$ cat config.mk
export PLATFORM = asap7
export DESIGN_NAME = pwm_modulator
export DESIGN_NICKNAME = d
export VERILOG_FILES = /design/src/rtl/pwm_modulator.sv
export SDC_FILE = /design/constraint.sdc
export NUM_CORES = 1
export LEC_CHECK = 0
export ABC_AREA = 1
export BUFFER_PORTS_ARGS = -buffer_cell BUFx2_ASAP7_75t_R
export CAP_MARGIN = 15
export CORE_MARGIN = 1
export CORE_UTILIZATION = 45
export CORNER = BC
export CTS_BUF_LIST = BUFx4_ASAP7_75t_R
export CTS_CLUSTER_DIAMETER = 50
export DETAILED_ROUTE_END_ITERATION = 6
export GPL_TIMING_DRIVEN = 1
export PLACE_DENSITY_LB_ADDON = 0.2
export SKIP_CTS_REPAIR_TIMING = 1
export SYNTH_ARGS = -nofsm -noshare
export SYNTH_HDL_FRONTEND = slang
export SYNTH_SLANG_ARGS = --single-unit
$ cat constraint.sdc
# times in ps, capacitances in fF
create_clock -name clk -period 170 [get_ports clk]
set_clock_uncertainty 10 [all_clocks]
set_input_delay 17 -clock clk [delete_from_list [all_inputs] [get_ports clk]]
set_output_delay 17 -clock clk [all_outputs]
set_load 0.5 [all_outputs]
$ cat src/rtl/pwm_modulator.sv
// PWM DAC back end: rounds/saturates 16-bit samples to CNT_BITS duty, double-buffers them
// (pending -> active) so duty changes only on period boundaries, and drives a registered PWM pin.
module pwm_modulator #(
    parameter int CNT_BITS = 10
) (
    input  logic        clk,
    input  logic        rst_n,
    input  logic        en,
    input  logic [15:0] val,
    input  logic        val_valid,
    output logic        val_ready,
    output logic        pwm_out,
    output logic        period_start,
    output logic        underrun,
    output logic        busy
);

    localparam int SH = 16 - CNT_BITS;
    localparam logic [CNT_BITS-1:0] MAX = '1;

    typedef enum logic [1:0] {IDLE, RUN, DRAIN} state_t;

    state_t              r_state, w_state_nxt;
    logic [CNT_BITS-1:0] r_cnt, w_cnt_nxt;
    logic [CNT_BITS-1:0] r_duty_pend, r_duty_act, w_duty;
    logic                r_pend_valid;
    logic                r_pwm, r_ps, r_ur;
    logic                w_pwm_nxt, w_ps_nxt, w_ur_nxt;
    logic                w_load, w_accept, w_wrap;
    logic [16:0]         w_sum, w_d;

    // Round half-up to CNT_BITS, then clamp: a carry past MAX saturates instead of wrapping to 0.
    assign w_sum  = {1'b0, val} + (17'd1 << (SH - 1));
    assign w_d    = w_sum >> SH;
    assign w_duty = (w_d > {{(17-CNT_BITS){1'b0}}, MAX}) ? MAX : w_d[CNT_BITS-1:0];

    assign val_ready    = ~r_pend_valid;
    assign w_accept     = val_valid & ~r_pend_valid;
    assign w_wrap       = (r_cnt == MAX);
    assign busy         = (r_state != IDLE);
    assign pwm_out      = r_pwm;
    assign period_start = r_ps;
    assign underrun     = r_ur;

    always_comb begin
        w_state_nxt = r_state;
        w_cnt_nxt   = r_cnt;
        w_load      = 1'b0;
        w_pwm_nxt   = 1'b0;
        w_ps_nxt    = 1'b0;
        w_ur_nxt    = 1'b0;
        case (r_state)
            IDLE: begin
                w_cnt_nxt = '0;
                if (en && r_pend_valid) begin
                    w_state_nxt = RUN;
                    w_load      = 1'b1;
                    w_ps_nxt    = 1'b1;
                end
            end
            RUN: begin
                w_cnt_nxt = CNT_BITS'(r_cnt + 1'b1);
                w_pwm_nxt = (r_cnt < r_duty_act);
                if (w_wrap) begin
                    w_ps_nxt = 1'b1;
                    if (r_pend_valid) w_load   = 1'b1;
                    else              w_ur_nxt = 1'b1;
                end
                if (!en) w_state_nxt = DRAIN;
            end
            DRAIN: begin
                w_cnt_nxt = CNT_BITS'(r_cnt + 1'b1);
                w_pwm_nxt = (r_cnt < r_duty_act);
                // Wrap wins over a late en: restart goes through IDLE so the load happens there.
                if (w_wrap)  w_state_nxt = IDLE;
                else if (en) w_state_nxt = RUN;
            end
            default: w_state_nxt = IDLE;
        endcase
    end

    always_ff @(posedge clk or negedge rst_n) begin
        if (!rst_n) begin
            r_state      <= IDLE;
            r_cnt        <= '0;
            r_pend_valid <= 1'b0;
            r_duty_pend  <= '0;
            r_duty_act   <= '0;
            r_pwm        <= 1'b0;
            r_ps         <= 1'b0;
            r_ur         <= 1'b0;
        end else begin
            r_state <= w_state_nxt;
            r_cnt   <= w_cnt_nxt;
            r_pwm   <= w_pwm_nxt;
            r_ps    <= w_ps_nxt;
            r_ur    <= w_ur_nxt;
            // Load needs a full buffer and accept an empty one, so they never coincide.
            if (w_load) begin
                r_duty_act   <= r_duty_pend;
                r_pend_valid <= 1'b0;
            end else if (w_accept) begin
                r_duty_pend  <= w_duty;
                r_pend_valid <= 1'b1;
            end
        end
    end

endmodule

**Yosys cells after proc, flatten, opt, wreduce, memory -nomap -nowiden**

Cells that the tools add are included.
W data, S select, Z words.

- Add/sub/neg operators: 2
- $lt $le $gt $ge: 2
- Equality and inequality tests: 6
- Muxes and demuxes: 19
- Bitwise gates (word level): 3
- Reductions and logical operators: 8

Operator list:

| cell | number |
|---|---|
| $pmux W10 S2 | 1 |
| $add A16 B6 Y17 const B | 1 |
| $gt A11 B10 Y1 const B | 1 |
| $add A10 B1 Y10 const B | 1 |
| $eq A10 B10 Y1 const B | 1 |
| $lt A10 B10 Y1 | 1 |
| $mux W1 | 10 |
| $mux W10 | 1 |
| $mux W2 | 4 |
| $pmux W2 S3 | 1 |
| $reduce_bool A2 Y1 | 3 |
| $ne A2 B2 Y1 const B | 2 |
| $pmux W1 S2 | 2 |
| $ne A3 B3 Y1 const B | 1 |
| $reduce_and A3 Y1 | 1 |
| $eq A2 B1 Y1 const B | 1 |
| $eq A2 B2 Y1 const B | 1 |
| $logic_not A2 Y1 | 1 |
| $not A1 Y1 | 2 |
| $reduce_and A2 Y1 | 1 |
| $reduce_or A2 Y1 | 1 |
| $and A1 B1 Y1 | 1 |
| $logic_and A1 B1 Y1 | 1 |

- Flip-flop bits (word level): 36
- Logic and storage cells: 48

**Depth between registers and ports, before layout**

Gate-level depths: netlist of the first run.

- Depth after elaboration: 5
- Mapped depth: 9
- Depth with buffers taken out: 7

**Worst setup path after synthesis of the first run**

OpenSTA, ideal clock, no wires.

- Path kind: register -> register
- Start point: register r_cnt[8]
- End point: register r_duty_act[6]
- Data arrival time: 159.8 ps
- Slack: -14.6 ps
- Cell stages (with the launch flop): 9
- Cells stage by stage: DFFASRHQNx1 INVx2 NAND2x2 NOR2x2 AND2x4 AOI21x1 BUFx6f OAI21x1 NAND2x2

- Word-level cells in the longest chain between the ends: 3

RTL lines:

| item | line | RTL |
|---|---|---|
| from (decl) | 24 | `logic [CNT_BITS-1:0] r_cnt, w_cnt_nxt;` |
| from (signal assigned) | 94 | `r_cnt <= w_cnt_nxt;` |
| $eq A10 B10 Y1 | 39 | `assign w_wrap = (r_cnt == MAX);` |
| $mux W1 | 64 | `if (w_wrap) begin` |
| $pmux W1 S2 | 52 | `case (r_state)` |
| to (signal assigned) | 100 | `r_duty_act <= r_duty_pend;` |
| to (decl) | 25 | `logic [CNT_BITS-1:0] r_duty_pend, r_duty_act, w_duty;` |

Every way passes these cells.
A chain may end at the register's enable or synchronous reset.

**Worst setup path after layout of the first run**

- Start point: register r_cnt[2]
- End point: register r_duty_act[9]

Same word-level chain as after synthesis.

==> flow_summary.json, run 1 <==
{
  "status": "complete, but fails checks",
  "violations": "negative hold slack, negative setup slack",
  "dp_slack_ps": -7.18,
  "tightest_slew_ps": 92.7,
  "slew_headroom": 0.710,
  "grtUsageTotal": 0.0587,
  "p_leak_uw": 0.0277,
  "clock_latency_ps": 41,
  "viasPerCell": 5.24,
  "die_x_um": 11.1,
  "cts_tree": "done",
  "post_drt_wl_per_cell_um": 1.21,
  "nets": 407,
  "power_uw": 1790,
  "finalMaxSlewViolations": 0,
  "vias": 2374,
  "fin_area_um2": 48.4,
  "m2_usage": 0.125,
  "io_pins": 25,
  "drive_gt1_frac": 0.439,
  "grt_max_degree": 37,
  "rsz0062_at_grt": "yes",
  "max_stage_delay_ps": 53,
  "worst_path_max_delay_cell": "DFFASRHQNx1",
  "synth_area_leaders": "DFFASRHQNx1 37%, NAND2x2 9.0%, OAI21x1 7.5%",
  "fin_crit_sh": 1.07,
  "cp.required_ps": 188,
  "yosys_warnings": 1,
  "clockBufferDepth": 2,
  "hold_path_class": "input port to async pin",
  "n_antenna_cell": 0,
  "critPathMaxFanout": 5,
  "powerDensity_nw_per_um2": 36900,
  "max-vdd-ir-drop_v": 0.00805,
  "synth_cell_type_count": 33,
  "dr.first_iter.drc_count": 22,
  "post-dp-hpwl_um": 440,
  "grt_pass1_wl_um": 938,
  "cp-end-kind": "register",
  "drtPass1Iterations": 2,
  "postPlaceCellArea_um2": 45.0,
  "synth_area_um2": 37.2,
  "fin_crit_ps": 182,
  "routed_wl_um": 549,
  "synth-main-ff-cell": "DFFASRHQNx1",
  "yosys.area.top_type": "DFFASRHQNx1",
  "critPathLaunchType": "register",
  "r2r_slack_ps": -12,
  "fin_ws_ps": -11.7,
  "use_m4": 0.0200,
  "critPathTopFamily": "simple AND/OR/NAND/NOR gates",
  "hold_viol": 1,
  "path_buf_inv": 1,
  "worstSetupPathType": "register to register",
  "seq_area_frac_synth": 0.367,
  "clk_pin_slew_ps": 17,
  "r2r_start": "r_cnt[2]",
  "top_usage_layer": "M2",
  "cts-htree-levels": 2,
  "drv_cap": 0,
  "area_delta_synth_final_pct": 30.2,
  "die_y_um": 11.1,
  "syn_avg_cell_area_um2": 0.141,
  "crit_chain": "NOR2x2 > NAND2x2 > NOR2x2 > AND2x4 > AOI21x1 > BUFx3 > OAI21x1 > NAND2x2",
  "m3_usage": 0.123,
  "port_buffers": 19,
  "drtAntennaViolNets": 0,
  "initial_core_util": 0.463,
  "dieArea_um2": 123,
  "cts_num_sinks": 36,
  "synth_top_area_frac": 0.367,
  "gp_congestion": 0.586,
  "drc": 0,
  "row_count": 33,
  "async_reset_ff_frac": 1.00,
  "cp.arrival_ps": 199,
  "clock-root-buffer": "BUFx4",
  "core_um2": 80.4,
  "setup_violations": 16,
  "synth-seq-cells": 36,
  "cp-startpoint": "r_cnt[2]",
  "cts_buffers": 5,
  "grt_pass1_vias": 2243,
  "synthCells": 264,
  "fmax_mhz": 5500,
  "holdWs_ps": -1.32,
  "overflow": 0
}
## tightest hold or removal path, stage by stage
cell and delay, ps:
BUFx2 10, BUFx2 11, BUFx2 35
## Yosys cell counts, drive strengths merged, types with 2 or more instances
cell and n:
AND2 7, AND3 7, AO21 4, AOI21 16, BUF 5, DFFASRHQN 36
INV 53, MAJ 2, NAND2 46, NAND3 6, NOR2 30, NOR3 4
OA21 4, OAI21 24, XNOR2 4, XOR2 9
## report_power, final
part	internal, uW	switching (uW)
Sequential	462	85.3
Combinational	481	582
Clock	74.5	105
Total	1020	772
## cell usage in the layout, fill, tap and decap left out, drive strengths merged
cell	count
AND2	7
AND3	7
AO21	4
AO22	1
AOI21	16
AOI211	1
AOI22	1
BUF	91
DFFASRHQN	36
INV	55
MAJ	2
NAND2	46
NAND3	6
NOR2	30
NOR3	4
OA21	4
OAI21	24
OAI22	1
OR3	1
OR4	1
TIEHI	36
XNOR2	4
XOR2	9
## through the flow
| step | cells | util | setup TNS, ps |
|---|---|---|---|
| finish | 453 | 0.603 | -127 |
| global route | 453 | 0.603 | -220 |
| CTS | 426 | 0.567 | -128 |
| detailed placement | 419 | 0.560 | -76.0 |
| global placement | 419 | 0.560 | -65.2 |
| floorplan | 299 | - | -141 |
## path summary, 6_finish.rpt
check	end	depth (start not counted)
worst min-delay path	underrun	3
worst max register to register	r_duty_act[9]	8
worst max-delay path	r_duty_act[9]	8
max in group asynchronous	r_cnt[4]	4
worst min register to register	r_duty_act[1]	3
min in group clk	r_duty_pend[2]	4
## kinds of logic after synthesis
logic type,share of synthesized area
simple gates,0.320
buf+inv,0.0866
compound gates,0.162
flops,0.367
xor+xnor,0.0561
fa+ha+maj,0.00706
other cells,0.00118
## state kept, by name, indices dropped and copies added (netlist names)
| register | cells |
|---|---|
| period_start | 1 |
| pwm_out | 1 |
| r_cnt | 10 |
| r_duty_act | 10 |
| r_duty_pend | 10 |
| r_pend_valid | 1 |
| r_state | 2 |
| underrun | 1 |
## layer usage
metal	part of all wire	wire length (um)
M5	0.022	12
M2	0.40	217
M6	0	0
M7	0	0
M3	0.54	294
M4	0.044	24
## area by class of cell
class / count / area, um2
tie: 36 / 1.57
clock buffer: 5 / 0.510
fill: 456 / 31.9
multi-input combinational: 169 / 20.8
clock inverter: 2 / 0.117
tap: 66 / 1.92
sequential: 36 / 13.6
timing repair buffer: 86 / 7.32
inverter: 53 / 2.51
(Power assumes the default switching activity.)
==> inputs of run 2 (changes only) <==
Settings changed: CTS_BUF_LIST BUFx4_ASAP7_75t_R to unset.
==> flow_summary.json, run 2 (synthesis gave the netlist of run 1 again) <==
{
  "m3_length_um": 295,
  "dp_cells": 419,
  "clock_latency_ps": 38,
  "fmax_mhz": 5500,
  "grt_pass1_wl_um": 934,
  "power_frac_clock": 0.108,
  "tightest_slew_ps": 113,
  "critPathLaunchType": "register",
  "clock-root-buffer": "BUFx2",
  "initial_core_util": 0.463,
  "wl_m2_um": 218,
  "switching_share": 0.427,
  "core_um2": 80.4,
  "port_buffers": 19,
  "cp-end-kind": "register",
  "powerDensity_nw_per_um2": 37200,
  "post-dp-hpwl_um": 440,
  "cts_tree": "done",
  "status": "complete, but fails checks",
  "gp_congestion": 0.586,
  "max_stage_delay_ps": 55,
  "overflow": 0,
  "top_regs": "r_cnt x10, r_duty_act x10, r_duty_pend x10",
  "dieArea_um2": 123,
  "p_leak_uw": 0.0279,
  "fin_ws_ps": -11.7,
  "crit_chain": "NOR2x2 > NAND2x2 > NOR2x2 > AND2x4 > AOI21x1 > BUFx3 > OAI21x1 > NAND2x2",
  "power_frac_seq": 0.303,
  "max-vdd-ir-drop_v": 0.00792,
  "setup_violations": 17,
  "dr.first_iter.drc_count": 11,
  "routed_wl_um": 552,
  "grt_max_degree": 37,
  "rsz0062_at_grt": "yes",
  "die_y_um": 11.1,
  "final_cell_mix": "42 x INVx1, 42 x BUFx2, 39 x BUFx3, 36 x DFFASRHQNx1, 36 x TIEHIx1",
  "worst_path_max_delay_cell": "DFFASRHQNx1",
  "drive_gt1_frac": 0.436,
  "post_drt_wl_per_cell_um": 1.22,
  "fill_cells": 460,
  "hold_viol": 0,
  "grt_pass1_vias": 2233,
  "clockBufferDepth": 2,
  "violations": "negative setup slack",
  "layout.cells.non_filler": 451,
  "row_count": 33,
  "critPathMaxFanout": 5,
  "nets": 405,
  "p_int_uw": 1030,
  "hold_path_class": "input port to async pin",
  "fin_crit_sh": 1.07,
  "cts-htree-levels": 2,
  "io_pins": 25,
  "cp.required_ps": 186,
  "grtUsageTotal": 0.0585,
  "viasPerCell": 5.20,
  "drtPass1Iterations": 3,
  "pwr-share-comb": 0.589,
  "drv_cap": 0,
  "cts_buffers": 5,
  "fin_crit_ps": 182,
  "cts_num_sinks": 36,
  "slew_headroom": 0.645,
  "worstSetupPathType": "register to register",
  "drc": 0,
  "area_delta_synth_final_pct": 30.3,
  "finalMaxSlewViolations": 0,
  "final.setup.tns_ps": -142,
  "die_x_um": 11.1,
  "r2r_start": "r_cnt[2]",
  "cp.arrival_ps": 198,
  "switching_power_uw": 769,
  "clk_pin_slew_ps": 24,
  "reg2regPathDepth": 8,
  "vias": 2344,
  "drtAntennaViolNets": 0,
  "top_layer": "M5",
  "r2r_slack_ps": -12,
  "timing.rr.end": "r_duty_act[9]",
  "n_antenna_cell": 0,
  "wl_m4_um": 26
}
[run 2: cell count changes in the layout (fill, tap and decap cells not counted)]
cell    before  now
BUFx2       40   42
BUFx4        5    0
BUFx4f       1    0
BUFx6f       6    8
BUFx8        0    2
INVx2       12   10
[run 2: cell type report]
type | instances | area, um2 | area share
inverter | 53 | 2.51 | 0.0517
multi-input combinational | 169 | 20.8 | 0.430
clock buffer | 7 | 0.714 | 0.0147
sequential | 36 | 13.6 | 0.282
tie | 36 | 1.57 | 0.0325
tap | 66 | 1.92 | 0.0397
timing repair buffer | 84 | 7.28 | 0.150
[run 2: through the flow]
step	utilization	hold WS (ps)	power, uW	instance area, um2	setup WS (ps)
after floorplan	-	-9.90	1340	38.7	-11.7
after detailed placement	0.560	28.1	1550	45.0	-7.18
after global placement	0.560	27.7	1540	45.0	-6.34
final	0.603	2.09	1800	48.5	-11.7
after CTS	0.568	-15.4	1740	45.7	-11.5
after global routing	0.603	0.104	1880	48.5	-18.6
[run 2: how the worst max path moves through the flow]
stage                     slack [ps]            end      from  cells past startpoint
after global placement            -6        pwm_out  r_cnt[9]                      6
after detailed placement          -7        pwm_out  r_cnt[9]                      6
final                            -12  r_duty_act[9]  r_cnt[2]                      8
after CTS                        -11  r_duty_act[3]  r_cnt[1]                      8
after global routing             -19  r_duty_act[7]  r_cnt[2]                      8
after floorplan                  -12  r_duty_act[6]  r_cnt[6]                      7
[run 2: power by group through the flow]
stage                     clock [uW]  sequential, uW  combinational (uW)
after floorplan                    0             561                 776
after CTS                        197             546                 993
after global placement             0             554                 984
after global routing             205             553                1120
after detailed placement           0             556                 990
final                            195             546                1060
[run 2: metal layers]
layer,GRT usage,up-vias
M5,0.0174,0
M7,0,-
M4,0.0191,8
M2,0.125,1267
M1,-,1012
M6,0,0
M3,0.123,57
[run 2: critical path, delay by kind of cell, from the launching register on]
kind | cells | cell delay, ps
AND/OR/NAND/NOR | 5 | 59
flip-flops | 1 | 55
AO/OA/AOI/OAI | 2 | 23
buffers and inverters | 1 | 20
==> inputs of run 3 (changes only) <==
Settings changed: CELL_PAD_IN_SITES_DETAIL_PLACEMENT set to 0, CELL_PAD_IN_SITES_GLOBAL_PLACEMENT set to 1, CORE_UTILIZATION 45 to 44, MAX_ROUTING_LAYER set to M5.
==> flow_summary.json, run 3 (synthesis gave the netlist of run 1 again) <==
{
  "clk_pin_slew_ps": 27,
  "worstSetupPathType": "register to register",
  "cts_tree": "done",
  "post_drt_wl_per_cell_um": 1.20,
  "clock-root-buffer": "BUFx2",
  "drive_gt1_frac": 0.415,
  "area_delta_synth_final_pct": 29.6,
  "final.setup.tns_ps": -175,
  "overflow": 0,
  "io_pins": 25,
  "setup_violations": 18,
  "fin_crit_ps": 183,
  "drtPass1Iterations": 3,
  "cp.required_ps": 187,
  "grt_pass1_vias": 2221,
  "tightest_slew_ps": 78.4,
  "routed_wl_um": 547,
  "cts_num_sinks": 36,
  "cp-end-kind": "register",
  "gp_congestion": 0.596,
  "final_cell_mix": "48 x INVx1, 48 x BUFx2, 39 x BUFx3, 36 x DFFASRHQNx1, 36 x TIEHIx1",
  "slew_headroom": 0.755,
  "max-vdd-ir-drop_v": 0.00854,
  "dp_slack_ps": -10.1,
  "clock_latency_ps": 39,
  "drv_cap": 0,
  "critPathLaunchType": "register",
  "clockBufferDepth": 2,
  "drc": 0,
  "critPathMaxFanout": 11,
  "fin_crit_sh": 1.08,
  "finalMaxSlewViolations": 0,
  "post-dp-hpwl_um": 446,
  "violations": "negative setup slack",
  "row_count": 33,
  "pwr-share-comb": 0.588,
  "die_y_um": 11.2,
  "powerDensity_nw_per_um2": 37000,
  "p_leak_uw": 0.0272,
  "switching_share": 0.434,
  "cts-htree-levels": 2,
  "nets": 409,
  "grtUsageTotal": 0.0776,
  "grt_max_degree": 37,
  "hold_viol": 0,
  "fmax_mhz": 5470,
  "top_regs": "r_cnt x10, r_duty_act x10, r_duty_pend x10",
  "power_frac_seq": 0.305,
  "p_int_uw": 1010,
  "cts_buffers": 5,
  "hold_path_class": "input port to register",
  "grt_pass1_wl_um": 962,
  "cp.arrival_ps": 199,
  "drtAntennaViolNets": 0,
  "switching_power_uw": 775,
  "core_um2": 81.3,
  "n_antenna_cell": 0,
  "vias": 2341,
  "fin_ws_ps": -12.9,
  "die_x_um": 11.2,
  "rsz0062_at_grt": "yes",
  "status": "complete, but fails checks",
  "viasPerCell": 5.13,
  "power_frac_clock": 0.107,
  "dr.first_iter.drc_count": 37,
  "initial_core_util": 0.457,
  "port_buffers": 19,
  "dp_cells": 419,
  "dieArea_um2": 125,
  "layout.cells.non_filler": 456
}
==> run 3: power by group through the flow <==
stage                     registers [uW]  logic, uW  clock network, uW
after floorplan                      561        776                  0
after global placement               552        992                  0
after detailed placement             555        996                  0
after CTS                            545        999                196
after global routing                 551       1100                206
final                                543       1050                192
==> run 3: critical path, stage by stage, from the launching register on <==
cell,delay [ps]
DFFASRHQNx1,56
NOR2x2,12
NAND2x2,11
NOR2x2,11
AND2x4,16
AOI21x1,10
BUFx6f,18
OAI21x1,12
NAND2x2,8
==> run 3: area by class of cell <==
| cell class | instances | area (um2) |
|---|---|---|
| tie cells | 36 | 1.57 |
| flip-flops and latches | 36 | 13.6 |
| well taps | 66 | 1.92 |
| clock buffers | 6 | 0.539 |
| fillers | 461 | 33.1 |
| inverters | 53 | 2.42 |
| repair buffers | 88 | 7.45 |
| multi-input cells | 169 | 20.5 |
| clock inverters | 2 | 0.175 |
==> run 3: final timing paths <==
check,start,endpoint,slack (ps),cells past startpoint
max reg2reg,r_cnt[0],r_duty_act[5],-13,8
min in group asynchronous,rst_n,r_duty_act[9],10,4
max in group asynchronous,rst_n,r_duty_pend[6],82,5
min reg2reg,r_duty_act[1],r_duty_act[1],38,3
min,val[14],r_duty_pend[8],3,5
max,r_cnt[0],r_duty_act[5],-13,8
==> run 3: layer usage <==
metal | track usage | wire [um] | vias up | share of wire
M1 | - | - | 1022 | -
M5 | 0.0148 | 10 | 0 | 0.018
M4 | 0.0146 | 26 | 9 | 0.048
M7 | - | 0 | - | 0
M6 | - | 0 | 0 | 0
M2 | 0.137 | 216 | 1253 | 0.39
M3 | 0.123 | 292 | 57 | 0.53
==> run 3: metrics by stage <==
step	area (um2)	power (uW)	util	hold slack [ps]
floorplan	38.7	1340	-	-9.90
global placement	44.9	1540	0.552	27.9
detailed placement	44.9	1550	0.552	28.4
CTS	45.6	1740	0.561	-16.6
global route	48.2	1860	0.593	1.33
finish	48.2	1780	0.593	2.69
